### src/rtl/altusoc_wb2axi.sv
// altusoc_wb2axi: Wishbone-classic slave to single-beat AXI4 master bridge.
// Each Wishbone cycle becomes one 32-bit AXI4 read or write; the AXI response
// is returned as a one-cycle ack (OKAY/EXOKAY) or err (SLVERR/DECERR).
module altusoc_wb2axi #(
  parameter int              AW = 32,
  parameter int              IW = 3,
  parameter logic [IW-1:0]   ID = 3'b010
) (
  input  logic          clk,
  input  logic          rst_n,
  // Wishbone classic slave
  input  logic [AW-1:0] i_wb_adr,
  input  logic [31:0]   i_wb_dat,
  input  logic [3:0]    i_wb_sel,
  input  logic          i_wb_we,
  input  logic          i_wb_cyc,
  input  logic          i_wb_stb,
  output logic [31:0]   o_wb_rdt,
  output logic          o_wb_ack,
  output logic          o_wb_err,
  // AXI4 write address
  output logic [IW-1:0] o_awid,
  output logic [AW-1:0] o_awaddr,
  output logic [7:0]    o_awlen,
  output logic [2:0]    o_awsize,
  output logic [1:0]    o_awburst,
  output logic          o_awvalid,
  input  logic          i_awready,
  // AXI4 write data
  output logic [31:0]   o_wdata,
  output logic [3:0]    o_wstrb,
  output logic          o_wlast,
  output logic          o_wvalid,
  input  logic          i_wready,
  // AXI4 write response
  input  logic [IW-1:0] i_bid,
  input  logic [1:0]    i_bresp,
  input  logic          i_bvalid,
  output logic          o_bready,
  // AXI4 read address
  output logic [IW-1:0] o_arid,
  output logic [AW-1:0] o_araddr,
  output logic [7:0]    o_arlen,
  output logic [2:0]    o_arsize,
  output logic [1:0]    o_arburst,
  output logic          o_arvalid,
  input  logic          i_arready,
  // AXI4 read data
  input  logic [31:0]   i_rdata,
  input  logic [IW-1:0] i_rid,
  input  logic [1:0]    i_rresp,
  input  logic          i_rlast,
  input  logic          i_rvalid,
  output logic          o_rready
);

  typedef enum logic [2:0] {IDLE, WRITE, WRESP, READ, RRESP, DONE} state_e;

  state_e        state, state_nxt;
  logic [AW-1:0] addr_q;
  logic [31:0]   dat_q;
  logic [3:0]    sel_q;
  logic [31:0]   rdt_q;
  logic          awvalid_q, wvalid_q, arvalid_q;
  logic          bready_q, rready_q;
  logic          ack_q, err_q;
  logic          unused_inputs;

  // Single-beat, word-sized INCR transactions with a fixed ID.
  assign o_awid    = ID;
  assign o_awaddr  = addr_q;
  assign o_awlen   = 8'd0;
  assign o_awsize  = 3'b010;
  assign o_awburst = 2'b01;
  assign o_awvalid = awvalid_q;
  assign o_wdata   = dat_q;
  assign o_wstrb   = sel_q;
  assign o_wlast   = 1'b1;
  assign o_wvalid  = wvalid_q;
  assign o_bready  = bready_q;
  assign o_arid    = ID;
  assign o_araddr  = addr_q;
  assign o_arlen   = 8'd0;
  assign o_arsize  = 3'b010;
  assign o_arburst = 2'b01;
  assign o_arvalid = arvalid_q;
  assign o_rready  = rready_q;
  assign o_wb_rdt  = rdt_q;
  assign o_wb_ack  = ack_q;
  assign o_wb_err  = err_q;

  // IDs, rlast, byte-offset bits and the low response bit carry no information here.
  assign unused_inputs = ^{i_bid, i_rid, i_rlast, i_wb_adr[1:0], i_bresp[0], i_rresp[0]};

  // State register.
  always_ff @(posedge clk or negedge rst_n) begin
    if (!rst_n) state <= IDLE;
    else        state <= state_nxt;
  end

  // Next-state logic; WRITE leaves once both AW and W have handshaken, in any order.
  always_comb begin
    state_nxt = state;
    unique case (state)
      IDLE:  if (i_wb_cyc && i_wb_stb) state_nxt = i_wb_we ? WRITE : READ;
      WRITE: if ((!awvalid_q || i_awready) && (!wvalid_q || i_wready)) state_nxt = WRESP;
      WRESP: if (i_bvalid)  state_nxt = DONE;
      READ:  if (i_arready) state_nxt = RRESP;
      RRESP: if (i_rvalid)  state_nxt = DONE;
      DONE:  state_nxt = IDLE;
      default: state_nxt = IDLE;
    endcase
  end

  // Registered AXI handshake outputs, request latches and Wishbone termination.
  // ack/err are registered on the response handshake so they are visible while in
  // DONE; i_wb_cyc is sampled on that same edge to suppress termination after an abort.
  always_ff @(posedge clk or negedge rst_n) begin
    if (!rst_n) begin
      addr_q    <= '0;
      dat_q     <= '0;
      sel_q     <= '0;
      rdt_q     <= '0;
      awvalid_q <= 1'b0;
      wvalid_q  <= 1'b0;
      arvalid_q <= 1'b0;
      bready_q  <= 1'b0;
      rready_q  <= 1'b0;
      ack_q     <= 1'b0;
      err_q     <= 1'b0;
    end else begin
      ack_q <= 1'b0;
      err_q <= 1'b0;
      unique case (state)
        IDLE: begin
          if (i_wb_cyc && i_wb_stb) begin
            addr_q <= {i_wb_adr[AW-1:2], 2'b00};
            dat_q  <= i_wb_dat;
            sel_q  <= i_wb_sel;
            if (i_wb_we) begin
              awvalid_q <= 1'b1;
              wvalid_q  <= 1'b1;
            end else begin
              arvalid_q <= 1'b1;
            end
          end
        end
        WRITE: begin
          if (i_awready) awvalid_q <= 1'b0;
          if (i_wready)  wvalid_q  <= 1'b0;
          if (state_nxt == WRESP) bready_q <= 1'b1;
        end
        WRESP: begin
          if (i_bvalid) begin
            bready_q <= 1'b0;
            ack_q    <= i_wb_cyc && !i_bresp[1];
            err_q    <= i_wb_cyc &&  i_bresp[1];
          end
        end
        READ: begin
          if (i_arready) begin
            arvalid_q <= 1'b0;
            rready_q  <= 1'b1;
          end
        end
        RRESP: begin
          if (i_rvalid) begin
            rready_q <= 1'b0;
            rdt_q    <= i_rdata;
            ack_q    <= i_wb_cyc && !i_rresp[1];
            err_q    <= i_wb_cyc &&  i_rresp[1];
          end
        end
        default: ;
      endcase
    end
  end

endmodule

### config.mk
export PLATFORM = ihp-sg13g2
export DESIGN_NAME = altusoc_wb2axi
export DESIGN_NICKNAME = d
export VERILOG_FILES = /design/src/rtl/altusoc_wb2axi.sv
export SDC_FILE = /design/constraint.sdc
export NUM_CORES = 1
export LEC_CHECK = 0
export BUFFER_PORTS_ARGS = -buffer_cell sg13g2_buf_4
export CAP_MARGIN = 15
export CORE_MARGIN = 18
export CORE_UTILIZATION = 46
export CTS_BUF_LIST = sg13g2_buf_8
export DETAILED_ROUTE_END_ITERATION = 10
export PLACE_DENSITY = 0.89
export SYNTH_ARGS = -nofsm -noshare
export SYNTH_HDL_FRONTEND = slang
export SYNTH_SLANG_ARGS = --single-unit
### constraint.sdc
create_clock -name clk -period 1.38 [get_ports clk]
set_input_delay 0.069 -clock clk [delete_from_list [all_inputs] [get_ports clk]]
set_output_delay 0.069 -clock clk [all_outputs]
set_load 0.005 [all_outputs]
### ihp-sg13g2_excerpts/config.mk
# Excerpt of ihp-sg13g2/config.mk
# The design's config.mk overrides what is set with ?=.
export DONT_USE_CELLS += \
sg13g2_lgcp_1 \
sg13g2_sighold \
sg13g2_slgcp_1 \
sg13g2_dfrbp_2
export IO_PLACER_V ?= Metal2
export IO_PLACER_H ?= Metal3
export MIN_ROUTING_LAYER    ?= Metal2
export MAX_ROUTING_LAYER    ?= Metal5
### ihp-sg13g2_excerpts/tech.lef
# Excerpt of ihp-sg13g2/lef/sg13g2_tech.lef
LAYER Metal2
  TYPE ROUTING ;
  DIRECTION VERTICAL ;
  PITCH 0.48 ;
  WIDTH 0.20 ;
END Metal2
LAYER Metal3
  TYPE ROUTING ;
  DIRECTION HORIZONTAL ;
  PITCH 0.42 ;
  WIDTH 0.20 ;
END Metal3
LAYER Metal4
  TYPE ROUTING ;
  DIRECTION VERTICAL ;
  PITCH 0.48 ;
  WIDTH 0.20 ;
END Metal4
LAYER Metal5
  TYPE ROUTING ;
  DIRECTION HORIZONTAL ;
  PITCH 0.42 ;
  WIDTH 0.20 ;
END Metal5
# Excerpt of ihp-sg13g2/lef/sg13g2_stdcell.lef
SITE CoreSite
  CLASS CORE ;
  SIZE 0.48 BY 3.78 ;
END CoreSite
### ihp-sg13g2_excerpts/setRC.tcl
# Excerpt of ihp-sg13g2/setRC.tcl
# Resistance in kohm and capacitance in pF, per um of wire. Final timing uses extracted values instead.
set_layer_rc -layer Metal2 -resistance 2.53519E-03 -capacitance 1.69121E-04
set_layer_rc -layer Metal3 -resistance 1.54329E-03 -capacitance 1.82832E-04
set_layer_rc -layer Metal4 -resistance 6.31424E-04 -capacitance 1.66454E-04
set_layer_rc -layer Metal5 -resistance 6.84051E-04 -capacitance 8.57431E-05
set_wire_rc -signal -resistance 2.07259E-03 -capacitance 1.73072E-04
set_wire_rc -clock -resistance 2.48603E-03 -capacitance 1.44812E-04
### ihp-sg13g2_excerpts/cells.lib
/* An excerpt, not the whole library; the values are those that the flow read. Cells: for some kinds
   of gate, the type with the most total area after synthesis of run 1. Some cells of the worst
   setup path after synthesis of run 1 are included. Some of that path's arcs have their delay
   table, in full. Everything else is left out. */
/* ihp-sg13g2/lib/sg13g2_stdcell_typ_1p20V_25C.lib */
library (sg13g2_stdcell_typ_1p20V_25C) {
  delay_model : table_lookup;
  capacitive_load_unit (1,pf);
  leakage_power_unit : "1pW";
  time_unit : "1ns";
  voltage_unit : "1V";
  input_threshold_pct_fall : 50;
  input_threshold_pct_rise : 50;
  nom_temperature : 25;
  nom_voltage : 1.2;
  output_threshold_pct_fall : 50;
  output_threshold_pct_rise : 50;
  slew_lower_threshold_pct_fall : 20;
  slew_lower_threshold_pct_rise : 20;
  slew_upper_threshold_pct_fall : 80;
  slew_upper_threshold_pct_rise : 80;
  operating_conditions (sg13g2_stdcell_typ_1p20V_25C) {
    process : 1;
    temperature : 25;
    voltage : 1.2;
  }
  lu_table_template (TIMING_DELAY_7x7ds1) {
    variable_1 : input_net_transition;
    variable_2 : total_output_net_capacitance;
  }
  cell (sg13g2_buf_1) {
    area : 7.2576;
    cell_leakage_power : 110.317;
    pin (X) {
      direction : "output";
      function : "A";
    }
    pin (A) {
      direction : "input";
      capacitance : 0.00226339;
    }
  }
  cell (sg13g2_buf_4) {
    area : 14.5152;
    pin (X) {
      direction : "output";
      function : "A";
      timing () {
        related_pin : "A";
        timing_sense : positive_unate;
        timing_type : combinational;
        cell_fall (TIMING_DELAY_7x7ds1) {
          index_1 ("0.0186, 0.0966, 0.174, 0.3294, 0.6408, 1.263, 2.5074");
          index_2 ("0.001, 0.0936, 0.156, 0.2592, 0.432, 0.72, 1.2");
          values ( \
            "0.0624446, 0.126646, 0.162059, 0.219971, 0.3164, 0.47678, 0.744084", \
            "0.0998451, 0.165055, 0.200625, 0.258456, 0.354944, 0.515315, 0.782426", \
            "0.124525, 0.191821, 0.227359, 0.285247, 0.381483, 0.541902, 0.809068", \
            "0.159644, 0.231784, 0.267445, 0.325087, 0.421314, 0.581694, 0.848629", \
            "0.206049, 0.287523, 0.324136, 0.381138, 0.476863, 0.636349, 0.903047", \
            "0.260422, 0.356317, 0.393672, 0.451581, 0.546171, 0.704788, 0.970741", \
            "0.316414, 0.433542, 0.476436, 0.536923, 0.632485, 0.792146, 1.05667" \
          );
        }
      }
    }
    pin (A) {
      direction : "input";
      capacitance : 0.00370215;
    }
  }
  cell (sg13g2_dfrbpq_1) {
    area : 48.9888;
    cell_leakage_power : 510.516;
    pin (Q) {
      direction : "output";
      function : "IQ";
      timing () {
        related_pin : "CLK";
        timing_sense : non_unate;
        timing_type : rising_edge;
        cell_fall (TIMING_DELAY_7x7ds1) {
          index_1 ("0.0186, 0.0966, 0.174, 0.3294, 0.6408, 1.263, 2.5074");
          index_2 ("0.001, 0.0234, 0.039, 0.0648, 0.108, 0.18, 0.3");
          values ( \
            "0.154285, 0.209118, 0.243731, 0.300859, 0.396453, 0.555453, 0.820278", \
            "0.191894, 0.246853, 0.281603, 0.338701, 0.434144, 0.593605, 0.857955", \
            "0.217177, 0.272107, 0.306819, 0.363899, 0.459339, 0.618299, 0.883161", \
            "0.253708, 0.308658, 0.343414, 0.400468, 0.495945, 0.654813, 0.919667", \
            "0.304544, 0.359502, 0.394272, 0.451322, 0.546755, 0.705678, 0.97054", \
            "0.373717, 0.428682, 0.463415, 0.520528, 0.615938, 0.774976, 1.03977", \
            "0.460282, 0.51517, 0.549932, 0.607023, 0.702482, 0.861511, 1.12629" \
          );
        }
      }
    }
    pin (CLK) {
      direction : "input";
      capacitance : 0.00276968;
    }
    pin (D) {
      direction : "input";
      capacitance : 0.00141962;
    }
    pin (RESET_B) {
      direction : "input";
      capacitance : 0.00508666;
    }
    ff (IQ,IQN) {
      clear : "RESET_B'";
      clocked_on : "CLK";
      next_state : "D";
    }
  }
  cell (sg13g2_inv_1) {
    area : 5.4432;
    cell_leakage_power : 63.0032;
    pin (Y) {
      direction : "output";
      function : "!(A)";
    }
    pin (A) {
      direction : "input";
      capacitance : 0.00286745;
    }
  }
  cell (sg13g2_mux2_1) {
    area : 18.144;
    cell_leakage_power : 246.339;
    pin (X) {
      direction : "output";
      function : "(!S*A0)+(S*A1)";
    }
    pin (A0) {
      direction : "input";
      capacitance : 0.00278055;
    }
    pin (A1) {
      direction : "input";
      capacitance : 0.00288461;
    }
    pin (S) {
      direction : "input";
      capacitance : 0.00505031;
    }
  }
  cell (sg13g2_nor2_2) {
    area : 10.8864;
    pin (Y) {
      direction : "output";
      function : "!(A+B)";
      timing () {
        related_pin : "A";
        timing_sense : negative_unate;
        timing_type : combinational;
        cell_rise (TIMING_DELAY_7x7ds1) {
          index_1 ("0.0186, 0.0966, 0.174, 0.3294, 0.6408, 1.263, 2.5074");
          index_2 ("0.001, 0.0234, 0.039, 0.0648, 0.108, 0.18, 0.3");
          values ( \
            "0.0393946, 0.106203, 0.15156, 0.226241, 0.351065, 0.55913, 0.905332", \
            "0.0627281, 0.136898, 0.183051, 0.258155, 0.383367, 0.591488, 0.938075", \
            "0.0745904, 0.16073, 0.209575, 0.286174, 0.411712, 0.620061, 0.966714", \
            "0.0886413, 0.198483, 0.254663, 0.338018, 0.468399, 0.678387, 1.02547", \
            "0.103554, 0.253653, 0.325128, 0.424193, 0.570256, 0.792368, 1.14477", \
            "0.12346, 0.326083, 0.422011, 0.551189, 0.728166, 0.984079, 1.36435", \
            "0.151259, 0.4223, 0.551574, 0.725507, 0.961217, 1.27751, 1.72753" \
          );
        }
      }
    }
    pin (A) {
      direction : "input";
      capacitance : 0.00580332;
    }
    pin (B) {
      direction : "input";
      capacitance : 0.00560432;
    }
  }
}
# Use of the excerpt's cells after synthesis of run 1
# cell n total_area_um2
set synth_cells_by_type {}
lappend synth_cells_by_type {dfrbpq_1 108 5290.8}
lappend synth_cells_by_type {mux2_1 98 1778.1}
lappend synth_cells_by_type {buf_1 67 486.3}
lappend synth_cells_by_type {buf_4 5 72.6}
lappend synth_cells_by_type {inv_1 9 49.0}
lappend synth_cells_by_type {nor2_2 1 10.9}
lappend synth_cells_by_type {{types not in the excerpt (19)} 42 511.5}
lappend synth_cells_by_type {total 330 8199.1}

# Slew, load and delay along the worst setup path after synthesis of run 1
# OpenSTA, ideal clock, no wires.
dict set report synth_path_start {
  path_type {reg-to-reg}
  launch_clock_arrival_ns 0.0000
}
# cell pins edge_in_out input_slew_ns load_cap_pF arc_delay_ns
set synth_arcs {}
lappend synth_arcs {dfrbpq_1 CLK->Q rise->fall 0.0000 0.0191 0.1896}
lappend synth_arcs {nor2_2 A->Y fall->rise 0.0664 0.0057 0.0686}
lappend synth_arcs {nand3_1 C->Y rise->fall 0.0504 0.0081 0.1112}
lappend synth_arcs {or2_1 B->X fall->fall 0.0916 0.0036 0.1234}
lappend synth_arcs {buf_4 A->X fall->fall 0.0309 0.0309 0.0892}
lappend synth_arcs {buf_16 A->X fall->fall 0.0385 0.0736 0.0856}
lappend synth_arcs {buf_16 A->X fall->fall 0.0302 0.0500 0.0774}
lappend synth_arcs {mux2_1 S->X fall->rise 0.0256 0.0014 0.1198}
dict set report synth_path_end {
  t_arrival_ns 0.8647
  required_time_ns 1.2620
  setup_slack_ns 0.3972
}

==> run metrics, run 1 <==
highest clock rate=approximately 820 MHz; Routability Congestion=a little under 0.6; Buffers on Ports=244; CP Capture Type=flop; RSZ-0062 raised after global routing=no; setup TNS=0 ns; WL/cell=about 32 um; Seq/Total Area, Yosys=0.6453; die area=roughly 29000 sq um; synth warn=1; grt total ovfl=0; failing checks=fanout limit; number of global-route vias before repair=between 3000 and 4000; Final Skew=~0.0034 ns; Worst Path Arrival=around 1.3 ns; area grow syn2layout=46.38%; CTS clk-pin slew, worst paths=roughly 0.03 ns; crit path max fanout=8; ANT cells=0; Peak VDD IR=11.23 mV; Least-Margin Pin Slew=~0.28 ns; CP startpoint kind=flop; # H-tree levels=4; worst skew pair latency=~0.22 ns; PD cells=around 1000 nW/um^2; WP data required=around 1.5 ns; Root Buffer=buf_8; Num CTS Buffers=17; Synth Register Bits=roughly 110; Site Rows=35; Hold Crit Class=in2reg; Gate Count Post-Synth=330; Global Route Usage Sum=0.08738; Die Ht=between 150 and 200 um; crit path time final=1.223 ns; drt initial violations=134; vias=a little over 3000; vias per cell=roughly 5.1; fin. max-slew vios=0; LEAKAGE=474.8 nW; tap cell count=0; Starting Density=0.4661; Final period util=0.8864; design area=between 10000 and 15000 sq um; post-DP HPWL=approximately 16 mm; number of antenna violations at the first check in global routing=0; largest net degree at the start of global routing=17; share of cells above drive strength 1=0.4601; global-route wire length before repair=about 27 mm; Total Power=~13 mW; status=complete, but fails checks; routed length on Metal3=about 8.4 mm; Final Hold Vio Count=0; fin nets=708; synth unique cells=25; Syn Std Cell Area=about 8200 sq um; antenna-violating nets left=0; post-cts resize count=0; Post-DP Area=11550 sq um; Fillers=between 700 and 800; CTS sink count=between 100 and 150; WS Path Type=reg2reg; Rel. slew slack=0.8886; final wirelength=~19 mm; max-fanout violation count=1; DRC violations left=0; routed wl Metal4=approximately 100 um; synthesized area per cell=24.85 sq um; final setup vio count=0; I/O pin count=a little under 300; Max Cap Viol=0; 1st-pass router iterations=4; Metal2 wire length=between 10 and 15 mm; chip width=~170 um; CTS tree=built; Clock Path Buffers=2; Core Region=roughly 18000 sq um
==> layout make-up <==
cell class,instances,area [sq um],area share
Clock buffer,17,401.0,0.03341
Clock inverter,4,21.77,0.001814
Multi-Input combinational cell,132,2114,0.1761
Tie cell,37,268.5,0.02237
Sequential cell,108,5291,0.4408
Inverter,9,48.99,0.004082
Timing Repair Buffer,282,3857,0.3214
==> stage by stage <==
| step | cells | worst slack (ns) | hold WS, ns | util |
|---|---|---|---|---|
| 2_1_floorplan | 365 | 0.3972 | 0.1499 | - |
| 3_3_place_gp | 566 | 0.2283 | 0.2360 | 0.6564 |
| 3_5_place_dp | 566 | 0.1766 | 0.2368 | 0.6564 |
| 4_1_cts | 589 | 0.1652 | 0.01421 | 0.6823 |
| 5_1_grt | 589 | 0.05692 | 0.009414 | 0.6823 |
| 6_report | 589 | 0.1568 | 0.03278 | 0.6823 |
==> metal layers <==
metal / GRT usage / vias to the layer above / part of all wire
Metal5: 0 / - / 0
Metal4: 0.001118 / 0 / 0.0054
Metal3: 0.1384 / 15 / 0.44
Metal2: 0.2195 / 1382 / 0.55
Metal1: - / 1620 / -
==> cell families (layout without fill, tap and decap cells) <==
logic type	count (synthesis)	after routing	synth area share
flops	108	108	0.6453
mux	98	98	0.2169
simple gates	19	19	0.02257
buf+inv	88	312	0.09516
compound gates	15	15	0.01835
other cells	2	37	0.001770
==> Yosys cell counts, drive strengths merged <==
master | n | area (sq um)
dfrbpq | 108 | 5291
mux2 | 98 | 1778
buf | 79 | 731.2
inv | 9 | 48.99
a21oi | 5 | 45.36
nor2b | 5 | 45.36
a22oi | 4 | 43.39
o21ai | 4 | 36.29
a21o | 2 | 25.40
nand2 | 2 | 14.52
nand3 | 2 | 18.14
nand3b | 2 | 25.40
nor2 | 2 | 18.14
and2 | 1 | 9.072
and3 | 1 | 12.70
nand2b | 1 | 9.072
nor3 | 1 | 9.072
or2 | 1 | 9.072
or4 | 1 | 14.52
tiehi | 1 | 7.258
tielo | 1 | 7.258
==> state kept, by name, indices dropped and copies added, names as in the netlist, 3 cells and up <==
register / flops
state: 3
o_wb_rdt: 32
o_araddr: 30
o_wstrb: 4
o_wdata: 32
==> critical path, stage by stage (launching register included) <==
cell and delay [ns]:
dfrbpq_1 0.23, nor2_2 0.08, nand3_1 0.14, or2_1 0.15, buf_2 0.14, buf_1 0.18
mux2_1 0.17
==> what timing repair did <==
item | 4_1_cts | 5_1_grt
setup buffers | 0 | 0
hold buffers | 2 | 0
hold endpoints to repair | 3 | 0
==> worst paths after layout <==
check	startpoint	endpoint	slack [ns]	cells after the start
min in group asynchronous	rst_n	o_wstrb[0]	0.19	2
max in group asynchronous	rst_n	o_araddr[23]	0.80	3
hold / removal	i_bresp[1]	o_wb_err	0.03	3
setup reg to reg	state[1]	o_wdata[9]	0.16	6
hold reg to reg	o_arvalid	o_arvalid	0.29	2
setup / recovery	state[1]	o_wdata[9]	0.16	6
==> power by group <==
part	switching [mW]	internal, mW
combinational	1.14	2.79
sequential	0.672	6.32
clock	0.700	0.906
==> layout by cell type, fill, tap and decap left out, types with 2 or more instances in the layout <==
| cell | instances |
|---|---|
| nand2_1 | 2 |
| a22oi_1 | 4 |
| dfrbpq_1 | 108 |
| a21oi_1 | 5 |
| buf_8 | 17 |
| tiehi | 7 |
| buf_1 | 27 |
| buf_2 | 8 |
| dlygate4sd3_1 | 2 |
| nand3b_1 | 2 |
| buf_4 | 245 |
| mux2_1 | 98 |
| nor2b_1 | 5 |
| o21ai_1 | 4 |
| tielo | 30 |
| nand3_1 | 2 |
| a21o_1 | 2 |
| inv_1 | 13 |
Note: power is estimated with default switching activity, not from simulation.
==> run 2: changes to the inputs <==
Settings changed: CORE_UTILIZATION 46 to 45, CTS_BUF_LIST sg13g2_buf_8 to unset, PLACE_DENSITY 0.89 to 0.88.
==> run metrics, run 2 (synthesized netlist as in run 1, its figures left out) <==
CTS tree=built; Die Ht=about 170 um; Clock Path Buffers=2; number of antenna violations at the first check in global routing=0; die area=29240 sq um; Post-Place Setup Slack=0.1678 ns; status=complete, but fails checks; Rel. slew slack=0.8784; crit-path leading delay family=buffers and inverters; crit path time final=1.257 ns; CP max stage delay=approximately 0.37 ns; CTS sink count=108; fin nets=slightly above 800; drt initial violations=roughly 220; I/O pin count=just under 300; highest clock rate=around 800 MHz; Max Cap Viol=0; top layer in use=Metal4; Buffers on Ports=244; vias per cell=between 5 and 6; Cells after DPL=approximately 570; Root Buffer=buf_4; Reg2Reg Depth=6; Global Route Usage Sum=0.1140; PD cells=roughly 950 nW/um^2; largest net degree at the start of global routing=17; r2r endpoint=o_wb_err; Worst Path Arrival=1.48 ns; fin. max-slew vios=0; share of cells above drive strength 1=0.3986; worst setup margin=between 0.1 and 0.15 ns; CP Capture Type=flop; critical path depth=6; Worst R2R Start=state[1]; Hold Crit Class=in2reg; Least-Margin Pin Slew=around 0.30 ns; Starting Density=0.4611; WS Path Type=reg2reg; final setup vio count=0; cell chain of the critical path=nor2_2 -> and3_1 -> buf_8 -> a22oi_1 -> nor2b_1 -> dlygate4sd3_1; design area=~14000 sq um; Core Region=roughly 18000 sq um; LEAKAGE=427.6 nW; hold buffer count at cts=around 110; Worst path slowest cell=dlygate4sd3_1; chip width=about 170 um; final wirelength=between 20 and 25 mm; Peak VDD IR=around 6.3 mV; worst skew pair latency=about 0.33 ns; post-cts resize count=0; failing checks=fanout limit; global-route wire length before repair=between 30 and 40 mm; grt total ovfl=0; crit path max fanout=7; number of global-route vias before repair=~4000; area grow syn2layout=68.02%; final hold slack=approximately 0.031 ns; Final Hold Vio Count=0; Setup crit start=state[1]; max-fanout violation count=1; crit path to=o_wb_err; setup slack, reg-to-reg=about 0.12 ns; routed length on Metal3=9.532 mm; RSZ-0062 raised after global routing=no; DRC violations left=0; tap cell count=0; Metal2 wire length=between 10 and 15 mm; Core Util, Final=0.7748; WP data required=between 1.5 and 2 ns; most frequent cells in the layout=buf_4, dfrbpq_1, dlygate4sd3_1; Site Rows=35; antenna-violating nets left=0; ANT cells=0; post-route insts no fill=about 700; Num CTS Buffers=17; Final period util=0.9109; setup TNS=0 ns; CP startpoint kind=flop; routed wl Metal4=approximately 450 um; Routability Congestion=just under 0.6; post-DP HPWL=around 17 mm; vias=~3700; 1st-pass router iterations=4; WL/cell=~36 um; # H-tree levels=4; Total Power=13.07 mW; Post-DP Area=roughly 12000 sq um; setup bufs post-CTS=0; Final Skew=approximately 0.0035 ns; Buf+Inv Stages, Crit Path=2; commonest non-fill, non-tap cell in the layout=buf_4; CTS clk-pin slew, worst paths=0.04 ns
-- run 2: final cells by class --
type                       instances  area (sq um)
timing repair buffer             388          5641
sequential                       108          5291
fill                             585          4004
multi-input combinational        132          2114
clock buffer                      17         391.9
tie                               37         268.5
inverter                           9         48.99
clock inverter                     4         21.77
-- run 2: per-layer routing --
layer	up-vias	GRT usage
Metal5	-	0
Metal4	0	0.002655
Metal3	72	0.1505
Metal2	1815	0.3234
Metal1	1838	-
-- run 2: worst min-delay path by stage --
stage | to | from | cells past startpoint
global placement | o_wb_ack | i_wb_cyc | 2
floorplan | o_arvalid | i_wb_we | 1
finish | state[2] | i_bvalid | 4
global route | state[2] | i_bvalid | 4
CTS | state[2] | i_bvalid | 4
detailed placement | o_wb_err | i_wb_cyc | 2
-- run 2: where the power goes --
group	internal, mW	switching [mW]
sequential	6.32	0.762
combinational	2.98	1.39
clock	0.884	0.742
total	10.2	2.89
-- run 2: worst min-delay path: stages --
cell and delay (ns):
buf_4 0.06, nor2b_1 0.07, a21oi_1 0.07, o21ai_1 0.06
==> run 3: changes to the inputs <==
Settings changed: ABC_CLOCK_PERIOD_IN_PS set to 1380, PLACE_DENSITY 0.88 to unset, PLACE_DENSITY_LB_ADDON set to 0.15.
==> run metrics, run 3 (synthesized netlist as in run 1, its figures left out) <==
worst setup margin=0.1575 ns; number of antenna violations at the first check in global routing=0; vias=around 3500; Core Region=roughly 18000 sq um; CP startpoint kind=flop; tap cell count=0; vias per cell=between 5 and 6; GR Util Metal3=0.1622; DRC violations left=0; number of global-route vias before repair=between 3000 and 4000; CTS tree=built; CTS sink count=108; share of cells above drive strength 1=0.3825; WS Path Type=reg2reg; Post-Place Setup Slack=between 0.15 and 0.2 ns; Total Power=around 13 mW; CTS clk-pin slew, worst paths=roughly 0.040 ns; most frequent cells in the layout=buf_4, dfrbpq_1, dlygate4sd3_1; Peak VDD IR=between 15 and 20 mV; highest clock rate=818.0 MHz; Fillers=618; Max Cap Viol=0; LEAKAGE=421.3 nW; drt initial violations=roughly 160; global-route wire length before repair=roughly 32 mm; crit path time final=roughly 1.2 ns; PD cells=between 900 and 1000 nW/um^2; failing checks=fanout limit; worst skew pair latency=roughly 0.33 ns; I/O pin count=between 200 and 300; setup TNS=0 ns; Clock Path Buffers=2; chip width=between 150 and 200 um; WP data required=around 1.6 ns; Buffers on Ports=244; post-DP HPWL=16.30 mm; busiest layer in global routing=Metal2; post-cts resize count=0; commonest non-fill, non-tap cell in the layout=buf_4; Die Ht=approximately 170 um; Site Rows=35; fin nets=around 800; CP Capture Type=flop; Final period util=0.8859; grt total ovfl=0; 1st-pass router iterations=4; area of the multi-input gates=roughly 2100 sq um; Worst Path Arrival=~1.4 ns; largest net degree at the start of global routing=17; Rel. slew slack=0.8734; GRT Metal2 Usage=0.2577; RSZ-0062 raised after global routing=no; Final Hold Vio Count=0; Hold Crit Class=in2reg; Starting Density=0.4611; GR Metal4 Demand/Resource=0.001249; status=complete, but fails checks; Root Buffer=buf_4; antenna-violating nets left=0; die area=29240 sq um; ANT cells=0; Num CTS Buffers=17; Final Skew=approximately 0.0067 ns; register area=around 5300 sq um; final setup vio count=0; Global Route Usage Sum=0.1026; max-fanout violation count=1; area grow syn2layout=67.58%; WL/cell=about 32 um; final wirelength=22.56 mm; Routability Congestion=between 0.5 and 0.6; # H-tree levels=4; fin. max-slew vios=0; crit path max fanout=8; Least-Margin Pin Slew=about 0.32 ns
[run 3: routing by layer]
metal / wire length (um) / part of all wire / vias up
Metal1: - / - / 1845
Metal2: 12380 / 0.55 / 1632
Metal3: 9999 / 0.44 / 22
Metal4: 184 / 0.0082 / 0
Metal5: 0 / 0 / -
[run 3: cell type report]
cell class	instances	share of cell area
Clock inverter	4	0.001585
Multi-Input combinational cell	132	0.1538
Timing Repair Buffer	391	0.4079
Sequential cell	108	0.3851
Inverter	9	0.003565
Tie cell	37	0.01954
Clock buffer	17	0.02852
[run 3: where the power goes]
part	total, mW	internal [mW]	switching [mW]
Clock	1.61	0.883	0.725
Sequential	7.03	6.32	0.713
Combinational	4.22	2.95	1.26
Total	12.9	10.2	2.70
[run 3: through the flow]
| stage | cell area [sq um] | cells | hold slack (ns) | util |
|---|---|---|---|---|
| after floorplan | 8453 | 365 | 0.1499 | - |
| after global placement | 11600 | 571 | 0.2316 | 0.6521 |
| after detailed placement | 11600 | 571 | 0.2348 | 0.6521 |
| after CTS | 13740 | 698 | 0.01912 | 0.7728 |
| after global routing | 13740 | 698 | 0.003313 | 0.7728 |
| final | 13740 | 698 | 0.04310 | 0.7728 |
[run 3: final timing paths]
kind,start,to,slack [ns],cells after the start
hold / removal,i_bvalid,state[2],0.04,4
setup / recovery,state[1],o_araddr[6],0.16,6
hold reg to reg,o_rready,o_rready,0.30,2
setup reg to reg,state[1],o_araddr[6],0.16,6
min in group asynchronous,rst_n,o_wdata[30],0.33,2
max in group asynchronous,rst_n,o_wdata[17],0.53,4
[run 3: what timing repair did]
| action | in CTS | in global routing |
|---|---|---|
| hold endpoints to repair | 107 | 0 |
| setup buffers | 0 | 0 |
| hold buffers | 106 | 0 |
[run 3: worst max-delay path, stage by stage, from the launching register on]
cell      delay [ns]
dfrbpq_1        0.23
nor2_2          0.08
nand3_1         0.13
or2_1           0.14
buf_1           0.14
buf_1           0.21
mux2_1          0.18
